[config.mk]
export PLATFORM = ihp-sg13g2
export DESIGN_NAME = alu_result_fifo_flat
export DESIGN_NICKNAME = d
export VERILOG_FILES = /design/src/rtl/alu_result_fifo_if.sv /design/src/rtl/alu_result_fifo.sv /design/src/flat_wrapper.sv
export SDC_FILE = /design/constraint.sdc
export NUM_CORES = 1
export LEC_CHECK = 0
export BUFFER_PORTS_ARGS = -buffer_cell sg13g2_buf_4
export CAP_MARGIN = 20
export CORE_AREA = 24 24 127 130
export CTS_CLUSTER_SIZE = 6
export DETAILED_ROUTE_END_ITERATION = 7
export DIE_AREA = 0 0 151 154
export PLACE_DENSITY = 0.82
export RECOVER_POWER = 25
export REMOVE_ABC_BUFFERS = 1
export SYNTH_ARGS = -nofsm -noshare
export SYNTH_HDL_FRONTEND = slang
export SYNTH_SLANG_ARGS = --single-unit
[constraint.sdc]
create_clock -name clk -period 1.3 [get_ports clk]
set_clock_uncertainty 0.15 [all_clocks]
set_input_delay 0.26 -clock clk [delete_from_list [all_inputs] [get_ports clk]]
set_output_delay 0.26 -clock clk [all_outputs]
set_load 0.01 [all_outputs]
[src/rtl/alu_result_fifo_if.sv]
// Handshake and data bundle between an ALU result producer/consumer and alu_result_fifo.
// master drives results in and accepts the head entry; slave is the FIFO itself.
interface alu_result_fifo_if;
  logic       in_valid;
  logic       in_ready;
  logic [2:0] oper;
  logic [7:0] sum;
  logic       c_out;
  logic       out_valid;
  logic       out_ready;
  logic [2:0] out_oper;
  logic [7:0] out_sum;
  logic       out_c_out;
  logic       out_zero;

  modport master (
    output in_valid, oper, sum, c_out, out_ready,
    input  in_ready, out_valid, out_oper, out_sum, out_c_out, out_zero
  );

  modport slave (
    input  in_valid, oper, sum, c_out, out_ready,
    output in_ready, out_valid, out_oper, out_sum, out_c_out, out_zero
  );
endinterface

[src/rtl/alu_result_fifo.sv]
// ALU result FIFO: head visible one cycle after push, in_ready depends only on occupancy, full-offers are dropped (sticky drop_err).
// Define ALU_RESULT_STATS_EN to add saturating stat_total/stat_carry push counters.
module alu_result_fifo #(
  parameter int DEPTH = 4,
  parameter int CW    = 3
) (
  input  logic                clk,
  input  logic                rst,
  alu_result_fifo_if.slave    bus,
  output logic [CW-1:0]       count,
  output logic                drop_err
`ifdef ALU_RESULT_STATS_EN
  ,
  output logic [15:0]         stat_total,
  output logic [15:0]         stat_carry
`endif
);

  localparam int AW = CW - 1;

  typedef struct packed {
    logic [2:0] oper;
    logic       c_out;
    logic       zero;
    logic [7:0] sum;
  } entry_t;

  entry_t          mem [DEPTH];
  logic [AW-1:0]   wr_ptr;
  logic [AW-1:0]   rd_ptr;
  logic            push;
  logic            pop;
  entry_t          wdat;
  entry_t          head;

  assign bus.in_ready  = (count != CW'(DEPTH));
  assign bus.out_valid = (count != '0);
  assign push          = bus.in_valid && bus.in_ready;
  assign pop           = bus.out_valid && bus.out_ready;

  assign wdat.oper  = bus.oper;
  assign wdat.c_out = bus.c_out;
  assign wdat.zero  = (bus.sum == 8'h00);
  assign wdat.sum   = bus.sum;

  // Stale storage is masked so an empty FIFO always presents zeros.
  assign head          = bus.out_valid ? mem[rd_ptr] : '0;
  assign bus.out_oper  = head.oper;
  assign bus.out_c_out = head.c_out;
  assign bus.out_zero  = head.zero;
  assign bus.out_sum   = head.sum;

  always_ff @(posedge clk) begin
    if (!rst && push) begin
      mem[wr_ptr] <= wdat;
    end
  end

  // Pointers wrap naturally since DEPTH is a power of two.
  always_ff @(posedge clk) begin
    if (rst) begin
      wr_ptr   <= '0;
      rd_ptr   <= '0;
      count    <= '0;
      drop_err <= 1'b0;
    end else begin
      if (push) begin
        wr_ptr <= wr_ptr + 1'b1;
      end
      if (pop) begin
        rd_ptr <= rd_ptr + 1'b1;
      end
      case ({push, pop})
        2'b10:   count <= count + 1'b1;
        2'b01:   count <= count - 1'b1;
        default: count <= count;
      endcase
      if (bus.in_valid && !bus.in_ready) begin
        drop_err <= 1'b1;
      end
    end
  end

`ifdef ALU_RESULT_STATS_EN
  always_ff @(posedge clk) begin
    if (rst) begin
      stat_total <= '0;
      stat_carry <= '0;
    end else if (push) begin
      if (stat_total != 16'hFFFF) begin
        stat_total <= stat_total + 1'b1;
      end
      if (bus.c_out && (stat_carry != 16'hFFFF)) begin
        stat_carry <= stat_carry + 1'b1;
      end
    end
  end
`endif

endmodule

[src/flat_wrapper.sv]
// flat-port wrapper written by rule: the top's interface ports become plain ports
module alu_result_fifo_flat 
#(
  parameter int DEPTH = 4,
  parameter int CW    = 3
)
  (clk, rst, count, drop_err, bus_in_valid, bus_oper, bus_sum, bus_c_out, bus_out_ready, bus_in_ready, bus_out_valid, bus_out_oper, bus_out_sum, bus_out_c_out, bus_out_zero);
  alu_result_fifo_if bus_i ();
  input  logic clk;
  input  logic rst;
  output logic [CW-1:0] count;
  output logic drop_err;
  input wire logic [$bits(bus_i.in_valid)-1:0] bus_in_valid;
  input wire logic [$bits(bus_i.oper)-1:0] bus_oper;
  input wire logic [$bits(bus_i.sum)-1:0] bus_sum;
  input wire logic [$bits(bus_i.c_out)-1:0] bus_c_out;
  input wire logic [$bits(bus_i.out_ready)-1:0] bus_out_ready;
  output wire logic [$bits(bus_i.in_ready)-1:0] bus_in_ready;
  output wire logic [$bits(bus_i.out_valid)-1:0] bus_out_valid;
  output wire logic [$bits(bus_i.out_oper)-1:0] bus_out_oper;
  output wire logic [$bits(bus_i.out_sum)-1:0] bus_out_sum;
  output wire logic [$bits(bus_i.out_c_out)-1:0] bus_out_c_out;
  output wire logic [$bits(bus_i.out_zero)-1:0] bus_out_zero;
  assign bus_i.in_valid = bus_in_valid;
  assign bus_i.oper = bus_oper;
  assign bus_i.sum = bus_sum;
  assign bus_i.c_out = bus_c_out;
  assign bus_i.out_ready = bus_out_ready;
  assign bus_in_ready = bus_i.in_ready;
  assign bus_out_valid = bus_i.out_valid;
  assign bus_out_oper = bus_i.out_oper;
  assign bus_out_sum = bus_i.out_sum;
  assign bus_out_c_out = bus_i.out_c_out;
  assign bus_out_zero = bus_i.out_zero;
  alu_result_fifo #(.DEPTH(DEPTH), .CW(CW)) u_core (.clk(clk), .rst(rst), .bus(bus_i), .count(count), .drop_err(drop_err));
endmodule
* After elaboration in Yosys (flattened, before gate mapping)
Memories as Yosys holds them, arrays and structs flattened. A register that Yosys moved wholly into a read port is not among the register bits.
Cells that the tools add are included.
** Cells by class
- $add $sub $neg :: 4
- Multiply operators :: 0
- Div/mod/pow operators :: 0
- Magnitude comparators :: 0
- Eq/ne operators :: 3
- Shifts and indexed selects :: 0
- Mux-type cells :: 6
- Bitwise operators :: 0
- Reductions and logical operators :: 9
** Operators with widths (number)
- $mux W13 :: 1
- $logic_not A8 Y1 :: 1
- $pmux W3 S2 :: 1
- $add A2 B1 Y2 const B :: 2
- $logic_and A1 B1 Y1 :: 4
- $mux W2 :: 2
- $add A3 B1 Y3 const B :: 1
- $ne A3 B3 Y1 const B :: 1
- $reduce_bool A3 Y1 :: 1
- $sub A3 B1 Y3 const B :: 1
- $eq A2 B1 Y1 const B :: 1
- $eq A2 B2 Y1 const B :: 1
- $logic_not A1 Y1 :: 2
- $mux W1 :: 2
- $reduce_bool A2 Y1 :: 1
** Word-level totals
- Register bits :: 8
- Latch bits :: 0
- RAM bits :: 52
- Memory bits (read-only) :: 0
- Input port bits :: 16
- Output and inout port bits :: 19
- Word-level logic and storage cells :: 27
- Memories :: 1
** Memory list
- u_core.mem :: words 4, bits a word 13, read ports 1, clocked after Yosys merged registers in 1, write ports 1, line alu_result_fifo.sv:28 : entry_t mem [DEPTH];

* Logic depth before layout (Yosys ltp)
Gate-level depths: netlist of the first run.
- Depth after elaboration :: 5
- Depth in mapped cells :: 7
- Mapped depth without buffers :: 4

* Worst setup path after synthesis of the first run
No wires, ideal clock.
- Path type :: register -> register
- Start point :: register u_core.count[0]
- End point :: memory u_core.mem[3][8] (netlist name)
- Setup time :: 0.122 ns
- Arrival time :: 1.005 ns
- Required time :: 1.028 ns
- Slack :: 0.023 ns
- Cell stages (with the launch flop) :: 7
- Path buffers :: 2
- Clock period less this slack :: 1.277 ns
- Path through :: dfrbpq_1 > nand2b_1 > o21ai_1 > buf_4 > nor4_2 > buf_8 > mux2_1
** Between the ends
- Cells in the longest elaborated chain, start to end :: 5
** RTL lines
- start, declared :: line alu_result_fifo.sv:10 : output logic [CW-1:0] count,
- start signal, assigned :: line alu_result_fifo.sv:74 : 2'b10: count <= count + 1'b1;
- start signal, assigned :: line alu_result_fifo.sv:75 : 2'b01: count <= count - 1'b1;
- start signal, assigned :: line alu_result_fifo.sv:76 : default: count <= count;
- $ne A3 B3 Y1 :: line alu_result_fifo.sv:36 : assign bus.in_ready = (count != CW'(DEPTH));
- $logic_and A1 B1 Y1 :: line alu_result_fifo.sv:38 : assign push = bus.in_valid && bus.in_ready;
- $logic_and A1 B1 Y1 :: line alu_result_fifo.sv:54 : if (!rst && push) begin
- $mux W1 :: line alu_result_fifo.sv:54
- $mux W1 (not written as such) :: line alu_result_fifo.sv:55 : mem[wr_ptr] <= wdat;
- end, declared :: line alu_result_fifo.sv:28
Every way passes these cells.

* Final worst setup path of the first run
- Start point :: register u_core.count[0]
- End point :: output port bus_out_c_out
** Between the ends
- Cells in the longest elaborated chain, start to end :: 2
** RTL lines
- $reduce_bool A3 Y1 :: line alu_result_fifo.sv:37 : assign bus.out_valid = (count != '0);
- $mux W13 :: line alu_result_fifo.sv:47 : assign head = bus.out_valid ? mem[rd_ptr] : '0;
- end, declared :: line flat_wrapper.sv:22 : output wire logic [$bits(bus_i.out_c_out)-1:0] bus_out_c_out;
Every way passes these cells.

==> impl_metrics.py, run 1 <==
metrics = {
    "sta": {
        "worst_slew_margin_rel_pct": 92.0,
        "hold_viol_final": 0,
        "hold_ws_ns": 0.0676,
        "drv_fanout": 1,
        "slew_viol_final": 0,
        "rsz0062_at_grt": "true",
        "fin_crit_sh_pct": 114,
        "setup_slack_ns": -0.187,
        "min_period_ns": 1.49,
        "max_freq_mhz": 673,
        "setup_viol": 21,
        "tns_ns": -2.41,
        "tightestPinTransition_ns": 0.200,
    },
    "layout": {
        "postLayoutCellArea_um2": 7220,
        "fillers": 461,
        "n_antenna_cell": 0,
        "synthToLayoutAreaGrowth_pct": 34.5,
        "multi_input_area_um2": 2060,
        "final_util_pct": 68.9,
        "register_area_um2": 3040,
        "drive_above_1_share_pct": 25.6,
        "fin_nets": 367,
    },
    "global_route": {
        "grt_first_pass_wirelength_um": 14400,
        "metal3_usage_pct": 8.88,
        "use_metal4_pct": 0.253,
        "grt.total_usage_pct": 5.79,
        "grt_antenna_before_repair": 0,
        "grt_util_metal2_pct": 14.6,
        "grt_max_degree": 17,
        "top_usage_layer": "Metal2",
        "overflow": 0,
        "grt_pass1_vias": 2152,
    },
    "clocking": {
        "cts_inserted_buffers": 17,
        "cts_root_buf": "buf_4",
        "htree_levels": 4,
        "cts.path.max_buffers": 2,
        "cts_tree": "built",
        "clock-sinks": 62,
        "clk_pin_slew_ns": 0.03,
        "clock_latency_ns": 0.33,
    },
    "worst_setup_path": {
        "slowest_stage": "or3_2",
        "timing.rr.start": "u_core.count[0]$_SDFFE_PP0P_",
        "path_class": "register to primary output",
        "worstPathRequired_ns": 0.89,
        "reg2reg_to": "u_core.mem[3][7]$_DFFE_PP_",
        "critPathMaxFanout": 6,
        "cp.arrival_ns": 1.08,
        "start_kind": "register",
        "slowest_delay_ns": 0.21,
        "critPathCaptureType": "primary output",
        "rrSetupSlack_ns": -0.01,
        "r2r_cells": 7,
        "cp_common_cell": "buf_8",
        "cp_cell_sequence": "buf_8 -> or3_2 -> buf_8 -> and2_2 -> buf_8",
    },
    "routing": {
        "drc_errors": 0,
        "drt-total-wl_um": 9070,
        "vias": 1914,
        "metal2_length_um": 5100,
        "ant_nets": 0,
        "dr_wl_metal4_um": 248,
        "via_per_inst": 5.45,
        "metal3_length_um": 3730,
        "drtIter0Drc": 78,
        "wl_per_cell_um": 25.8,
        "drtPass1Iterations": 4,
    },
    "power": {
        "peakVddDrop_mv": 6.39,
        "powerDensity_nw_per_um2": 760,
        "p_leak_nw": 268,
    },
    "place": {
        "dpl-instance-area_um2": 6360,
        "port_buffers": 34,
        "hpwl_um": 6690,
        "gp_congestion": 0.462,
    },
    "synthesis": {
        "ys.flop_type": "dfrbpq_1",
        "ys_ff_latch": 62,
        "netlist_instances": 206,
        "yosysUniqueCellTypes": 28,
        "yosysSeqAreaShare_pct": 56.6,
        "synth.largest_area_cell": "dfrbpq_1",
        "yosysTopAreaCellShare_pct": 56.6,
        "synth.most_common_cell": "dfrbpq_1",
        "syn-cell-area_um2": 5370,
        "syn_avg_cell_area_um2": 26.1,
        "synth.top_cells.by_count": "62 x dfrbpq_1, 47 x mux2_1, 15 x and2_1, 13 x mux4_1, 8 x nor2_1",
        "netlist_top_cells_area": "dfrbpq_1 57%, mux2_1 16%, mux4_1 9.2%",
        "synth_warnings": 1,
    },
    "die": {
        "die_area_um2": 23300,
        "core_um2": 10500,
        "io_pins": 35,
        "die_h_um": 154,
        "initial_core_util_pct": 51.2,
        "die_w_um": 151,
        "nWellTaps": 0,
        "row_count": 27,
    },
    "status": {
        "violations": "fanout limit, setup timing",
        "status": "finished, violations left",
    },
    "worst_hold_path": {
        "hold_depth": 3,
        "hold_class": "input port to register",
        "min_delay_worst_endpoint": "u_core.count[0]$_SDFFE_PP0P_",
        "hold_start": "rst",
    },
    "job": {
        "cap_violations": 0,
    },
}
layout make-up:
class	instances	area share, %
Clock buffer	17	5.42
Clock inverter	2	0.151
Inverter	5	0.377
Multi-Input combinational cell	123	28.6
Sequential cell	62	42.1
Tie cell	62	6.23
Timing Repair Buffer	80	17.2
worst max-delay path: cells and delay by family, from the launching register on:
family | cells | cell delay (ns)
buffers and inverters | 3 | 0.25
DFF | 1 | 0.19
and+or+nand+nor | 2 | 0.30
placed cells by master (no fill, tap or decap), types with 2 or more instances in the layout:
cell,instances
and2_1,12
tiehi,62
nand2_1,3
nor4_2,2
dlygate4sd3_1,12
nor2b_1,3
buf_2,4
mux4_1,13
nor2_1,8
mux2_2,6
or3_2,2
inv_1,7
buf_4,33
or4_1,2
nor4_1,3
nand3_1,3
buf_1,13
mux2_1,47
xor2_1,2
buf_8,35
a21oi_1,3
o21ai_1,3
dfrbpq_1,59
dfrbpq_2,3
and2_2,3
a221oi_1,2
sequential cells by signal, indices dropped and copies added, names as in the netlist, named ones only:
signal	cells
u_core.drop_err	1
u_core.mem	52
u_core.count	3
u_core.rd_ptr	2
u_core.wr_ptr	2
report_power, final:
group / internal (W) / total, W / switching, W
Combinational: 0.000505 / 0.000722 / 0.000217
Clock: 0.000929 / 0.00145 / 0.000524
Sequential: 0.00316 / 0.00332 / 0.000158
layer usage:
| metal | part of all wire [%] | vias up |
|---|---|---|
| Metal1 | - | 1029 |
| Metal2 | 56 | 847 |
| Metal3 | 41 | 36 |
| Metal4 | 2.7 | 2 |
| Metal5 | 0.011 | - |
repair_timing:
action	4_1_cts	5_1_grt
setup buffers	5	4
endpoints found under the setup margin	15	58
pin swaps	1	3
gates resized for setup	23	13
hold buffers	12	0
cloned	0	0
hold endpoints to repair	42	0
how the worst max path moves through the flow:
| stage | startpoint | slack [ns] | end | cells after the start |
|---|---|---|---|---|
| 2_1_floorplan | u_core.count[0]$_SDFFE_PP0P_ | -0.25 | u_core.mem[2][10]$_DFFE_PP_ | 4 |
| 3_3_place_gp | bus_in_valid | 0.007 | u_core.mem[3][9]$_DFFE_PP_ | 6 |
| 3_5_place_dp | bus_in_valid | 0.004 | u_core.mem[3][7]$_DFFE_PP_ | 6 |
| 4_1_cts | u_core.count[2]$_SDFFE_PP0P_ | -0.21 | bus_out_sum[7] | 5 |
| 5_1_grt | u_core.count[0]$_SDFFE_PP0P_ | -0.25 | bus_out_sum[7] | 5 |
| 6_report | u_core.count[0]$_SDFFE_PP0P_ | -0.19 | bus_out_c_out | 5 |
cells by family after synthesis:
| kind of cell | Yosys count | share of synthesized area [%] |
|---|---|---|
| compound gates | 8 | 1.55 |
| xor+xnor | 3 | 0.811 |
| buf+inv | 20 | 5.14 |
| flops | 62 | 56.6 |
| mux | 66 | 27.3 |
| other cells | 1 | 0.135 |
| simple gates | 46 | 8.48 |
metrics by stage:
step / std cells / setup slack (ns) / total power [W]
2_1_floorplan: 252 / -0.251 / 0.00373
3_3_place_gp: 311 / 0.00735 / 0.00396
3_5_place_dp: 311 / 0.00445 / 0.00399
4_1_cts: 347 / -0.209 / 0.00551
5_1_grt: 351 / -0.253 / 0.00571
6_report: 351 / -0.187 / 0.00549
Power figures use the tool's default switching activity.
==> run 2, diff against run 1 <==
Settings changed: CORE_AREA 24 24 127 130 to 24 24 125 128, DIE_AREA 0 0 151 154 to 0 0 149 152.
Clock period 1.3 ns to 1.7 ns, I/O delays scaled along.
==> run 2 against run 1 <==
The run ends with fanout limit unresolved. Die area down 2.6%. Setup slack better by 0.27 ns. Largest power group unchanged. Highest routed layer is now Metal4. Via count down 8.1%. Utilization shrank 1.4 points. Count of clock-buffer cells in the layout unchanged.
==> impl_metrics.py, run 2 (synthesis gave the netlist of run 1 again) <==
metrics = {
    "layout": {
        "fin_nets": 344,
        "layout_common_cells": "62 x tiehi, 60 x dfrbpq_1, 47 x mux2_1",
        "synthToLayoutAreaGrowth_pct": 24.5,
        "drive_above_1_share_pct": 22.3,
        "final_util_pct": 67.5,
        "mostFrequentLayoutCell": "tiehi",
        "reg_top3": "u_core.mem x52, u_core.count x3",
        "n_antenna_cell": 0,
        "largest_register": "u_core.mem",
        "largest_register_ffs": 52,
    },
    "power": {
        "p_sw_share_pct": 16.1,
        "power_frac_seq_pct": 61.3,
        "intPower_w": 0.00346,
        "p_switching_w": 0.000666,
        "peakVddDrop_mv": 3.64,
        "clockPowerShare_pct": 26.8,
        "comb_power_share_pct": 11.9,
        "powerDensity_nw_per_um2": 617,
        "p_leak_nw": 250,
    },
    "clocking": {
        "clk_pin_slew_ns": 0.03,
        "cts_inserted_buffers": 17,
        "clock_latency_ns": 0.33,
        "htree_levels": 4,
        "clock-sinks": 62,
        "cts_root_buf": "buf_4",
        "cts_tree": "built",
        "cts.path.max_buffers": 2,
    },
    "place": {
        "hpwl_um": 6260,
        "gp_congestion": 0.515,
        "port_buffers": 34,
    },
    "status": {
        "status": "finished, violations left",
        "violations": "fanout limit",
    },
    "sta": {
        "hold_ws_ns": 0.0630,
        "setup_viol": 0,
        "tightestPinTransition_ns": 0.338,
        "rsz0062_at_grt": "true",
        "max_freq_mhz": 619,
        "worst_slew_margin_rel_pct": 86.5,
        "fin_crit_sh_pct": 95.1,
        "hold_viol_final": 0,
        "drv_fanout": 1,
        "slew_viol_final": 0,
        "min_period_ns": 1.62,
        "tns_ns": 0,
    },
    "routing": {
        "drt-total-wl_um": 8240,
        "drtPass1Iterations": 4,
        "ant_nets": 0,
        "vias": 1759,
        "drc_errors": 0,
        "wl_per_cell_um": 25.1,
        "drtIter0Drc": 98,
        "via_per_inst": 5.36,
    },
    "worst_setup_path": {
        "critPathCaptureType": "primary output",
        "worstPathRequired_ns": 1.21,
        "reg2reg_to": "u_core.mem[1][6]$_DFFE_PP_",
        "rrSetupSlack_ns": 0.23,
        "r2r_cells": 5,
        "start_kind": "register",
        "critPathMaxFanout": 5,
        "cp.arrival_ns": 1.13,
        "timing.rr.start": "u_core.count[2]$_SDFFE_PP0P_",
        "path_class": "register to primary output",
    },
    "global_route": {
        "metal3_usage_pct": 9.03,
        "grt_pass1_vias": 1986,
        "grt_util_metal2_pct": 12.9,
        "grt_first_pass_wirelength_um": 13200,
        "grt_max_degree": 17,
        "overflow": 0,
        "grt.total_usage_pct": 5.40,
        "use_metal4_pct": 0,
        "grt_antenna_before_repair": 0,
        "top_usage_layer": "Metal2",
    },
    "job": {
        "cap_violations": 0,
    },
    "worst_hold_path": {
        "hold_class": "input port to register",
        "hold_depth": 2,
        "min_delay_worst_endpoint": "u_core.mem[3][10]$_DFFE_PP_",
        "hold_start": "bus_oper[0]",
    },
    "die": {
        "initial_core_util_pct": 54.2,
        "die_w_um": 149,
        "io_pins": 35,
        "die_area_um2": 22600,
        "nWellTaps": 0,
        "core_um2": 9910,
        "die_h_um": 152,
        "row_count": 26,
    },
}
[run 2: critical path, stage by stage (launching register included)]
cell	delay (ns)
dfrbpq_1	0.20
buf_2	0.17
mux4_1	0.27
and2_1	0.08
buf_4	0.07
[run 2: power groups by stage]
stage / combinational (W) / sequential [W] / clock (W)
detailed placement: 0.000484 / 0.00255 / 0
floorplan: 0.000340 / 0.00251 / 0
global route: 0.000538 / 0.00256 / 0.00120
CTS: 0.000493 / 0.00253 / 0.00113
finish: 0.000491 / 0.00253 / 0.00111
global placement: 0.000472 / 0.00254 / 0
[run 2: worst max-delay path by stage]
| stage | endpoint | slack [ns] | cells past startpoint |
|---|---|---|---|
| after floorplan | u_core.mem[2][10]$_DFFE_PP_ | 0.15 | 4 |
| after global placement | u_core.mem[2][11]$_DFFE_PP_ | 0.24 | 5 |
| after detailed placement | u_core.mem[2][12]$_DFFE_PP_ | 0.21 | 5 |
| after CTS | bus_out_sum[6] | 0.003 | 5 |
| after global routing | bus_out_sum[6] | -0.008 | 5 |
| final | bus_out_zero | 0.08 | 4 |
[run 2: through the flow]
step,cells,total power (W),area [µm²],worst slack (ns)
after floorplan,252,0.00285,5560,0.149
after global placement,308,0.00301,6250,0.242
after detailed placement,308,0.00304,6250,0.210
after CTS,329,0.00415,6680,0.00265
after global routing,328,0.00430,6680,-0.00756
final,328,0.00413,6680,0.0839
[run 2: cell type report]
type	count	area [µm²]
clock buffers	17	392
clock inverters	2	10.9
fillers	456	3220
inverters	5	27.2
multi-input cells	123	2050
flip-flops and latches	62	3040
tie cells	62	450
repair buffers	57	713
[run 2: metal layers]
layer   share of wire, %  up-vias  wire, µm
Metal1                 -      989         -
Metal2                53      760      4400
Metal3                46       10      3800
Metal4              0.52        0        43
Metal5                 0        -         0
[run 2: timing repair]
item	in CTS	in global routing
resized for setup	3	6
hold buffers	0	0
cloned	0	0
setup buffers	2	0
setup endpoints to repair	11	13
pin swaps	1	1
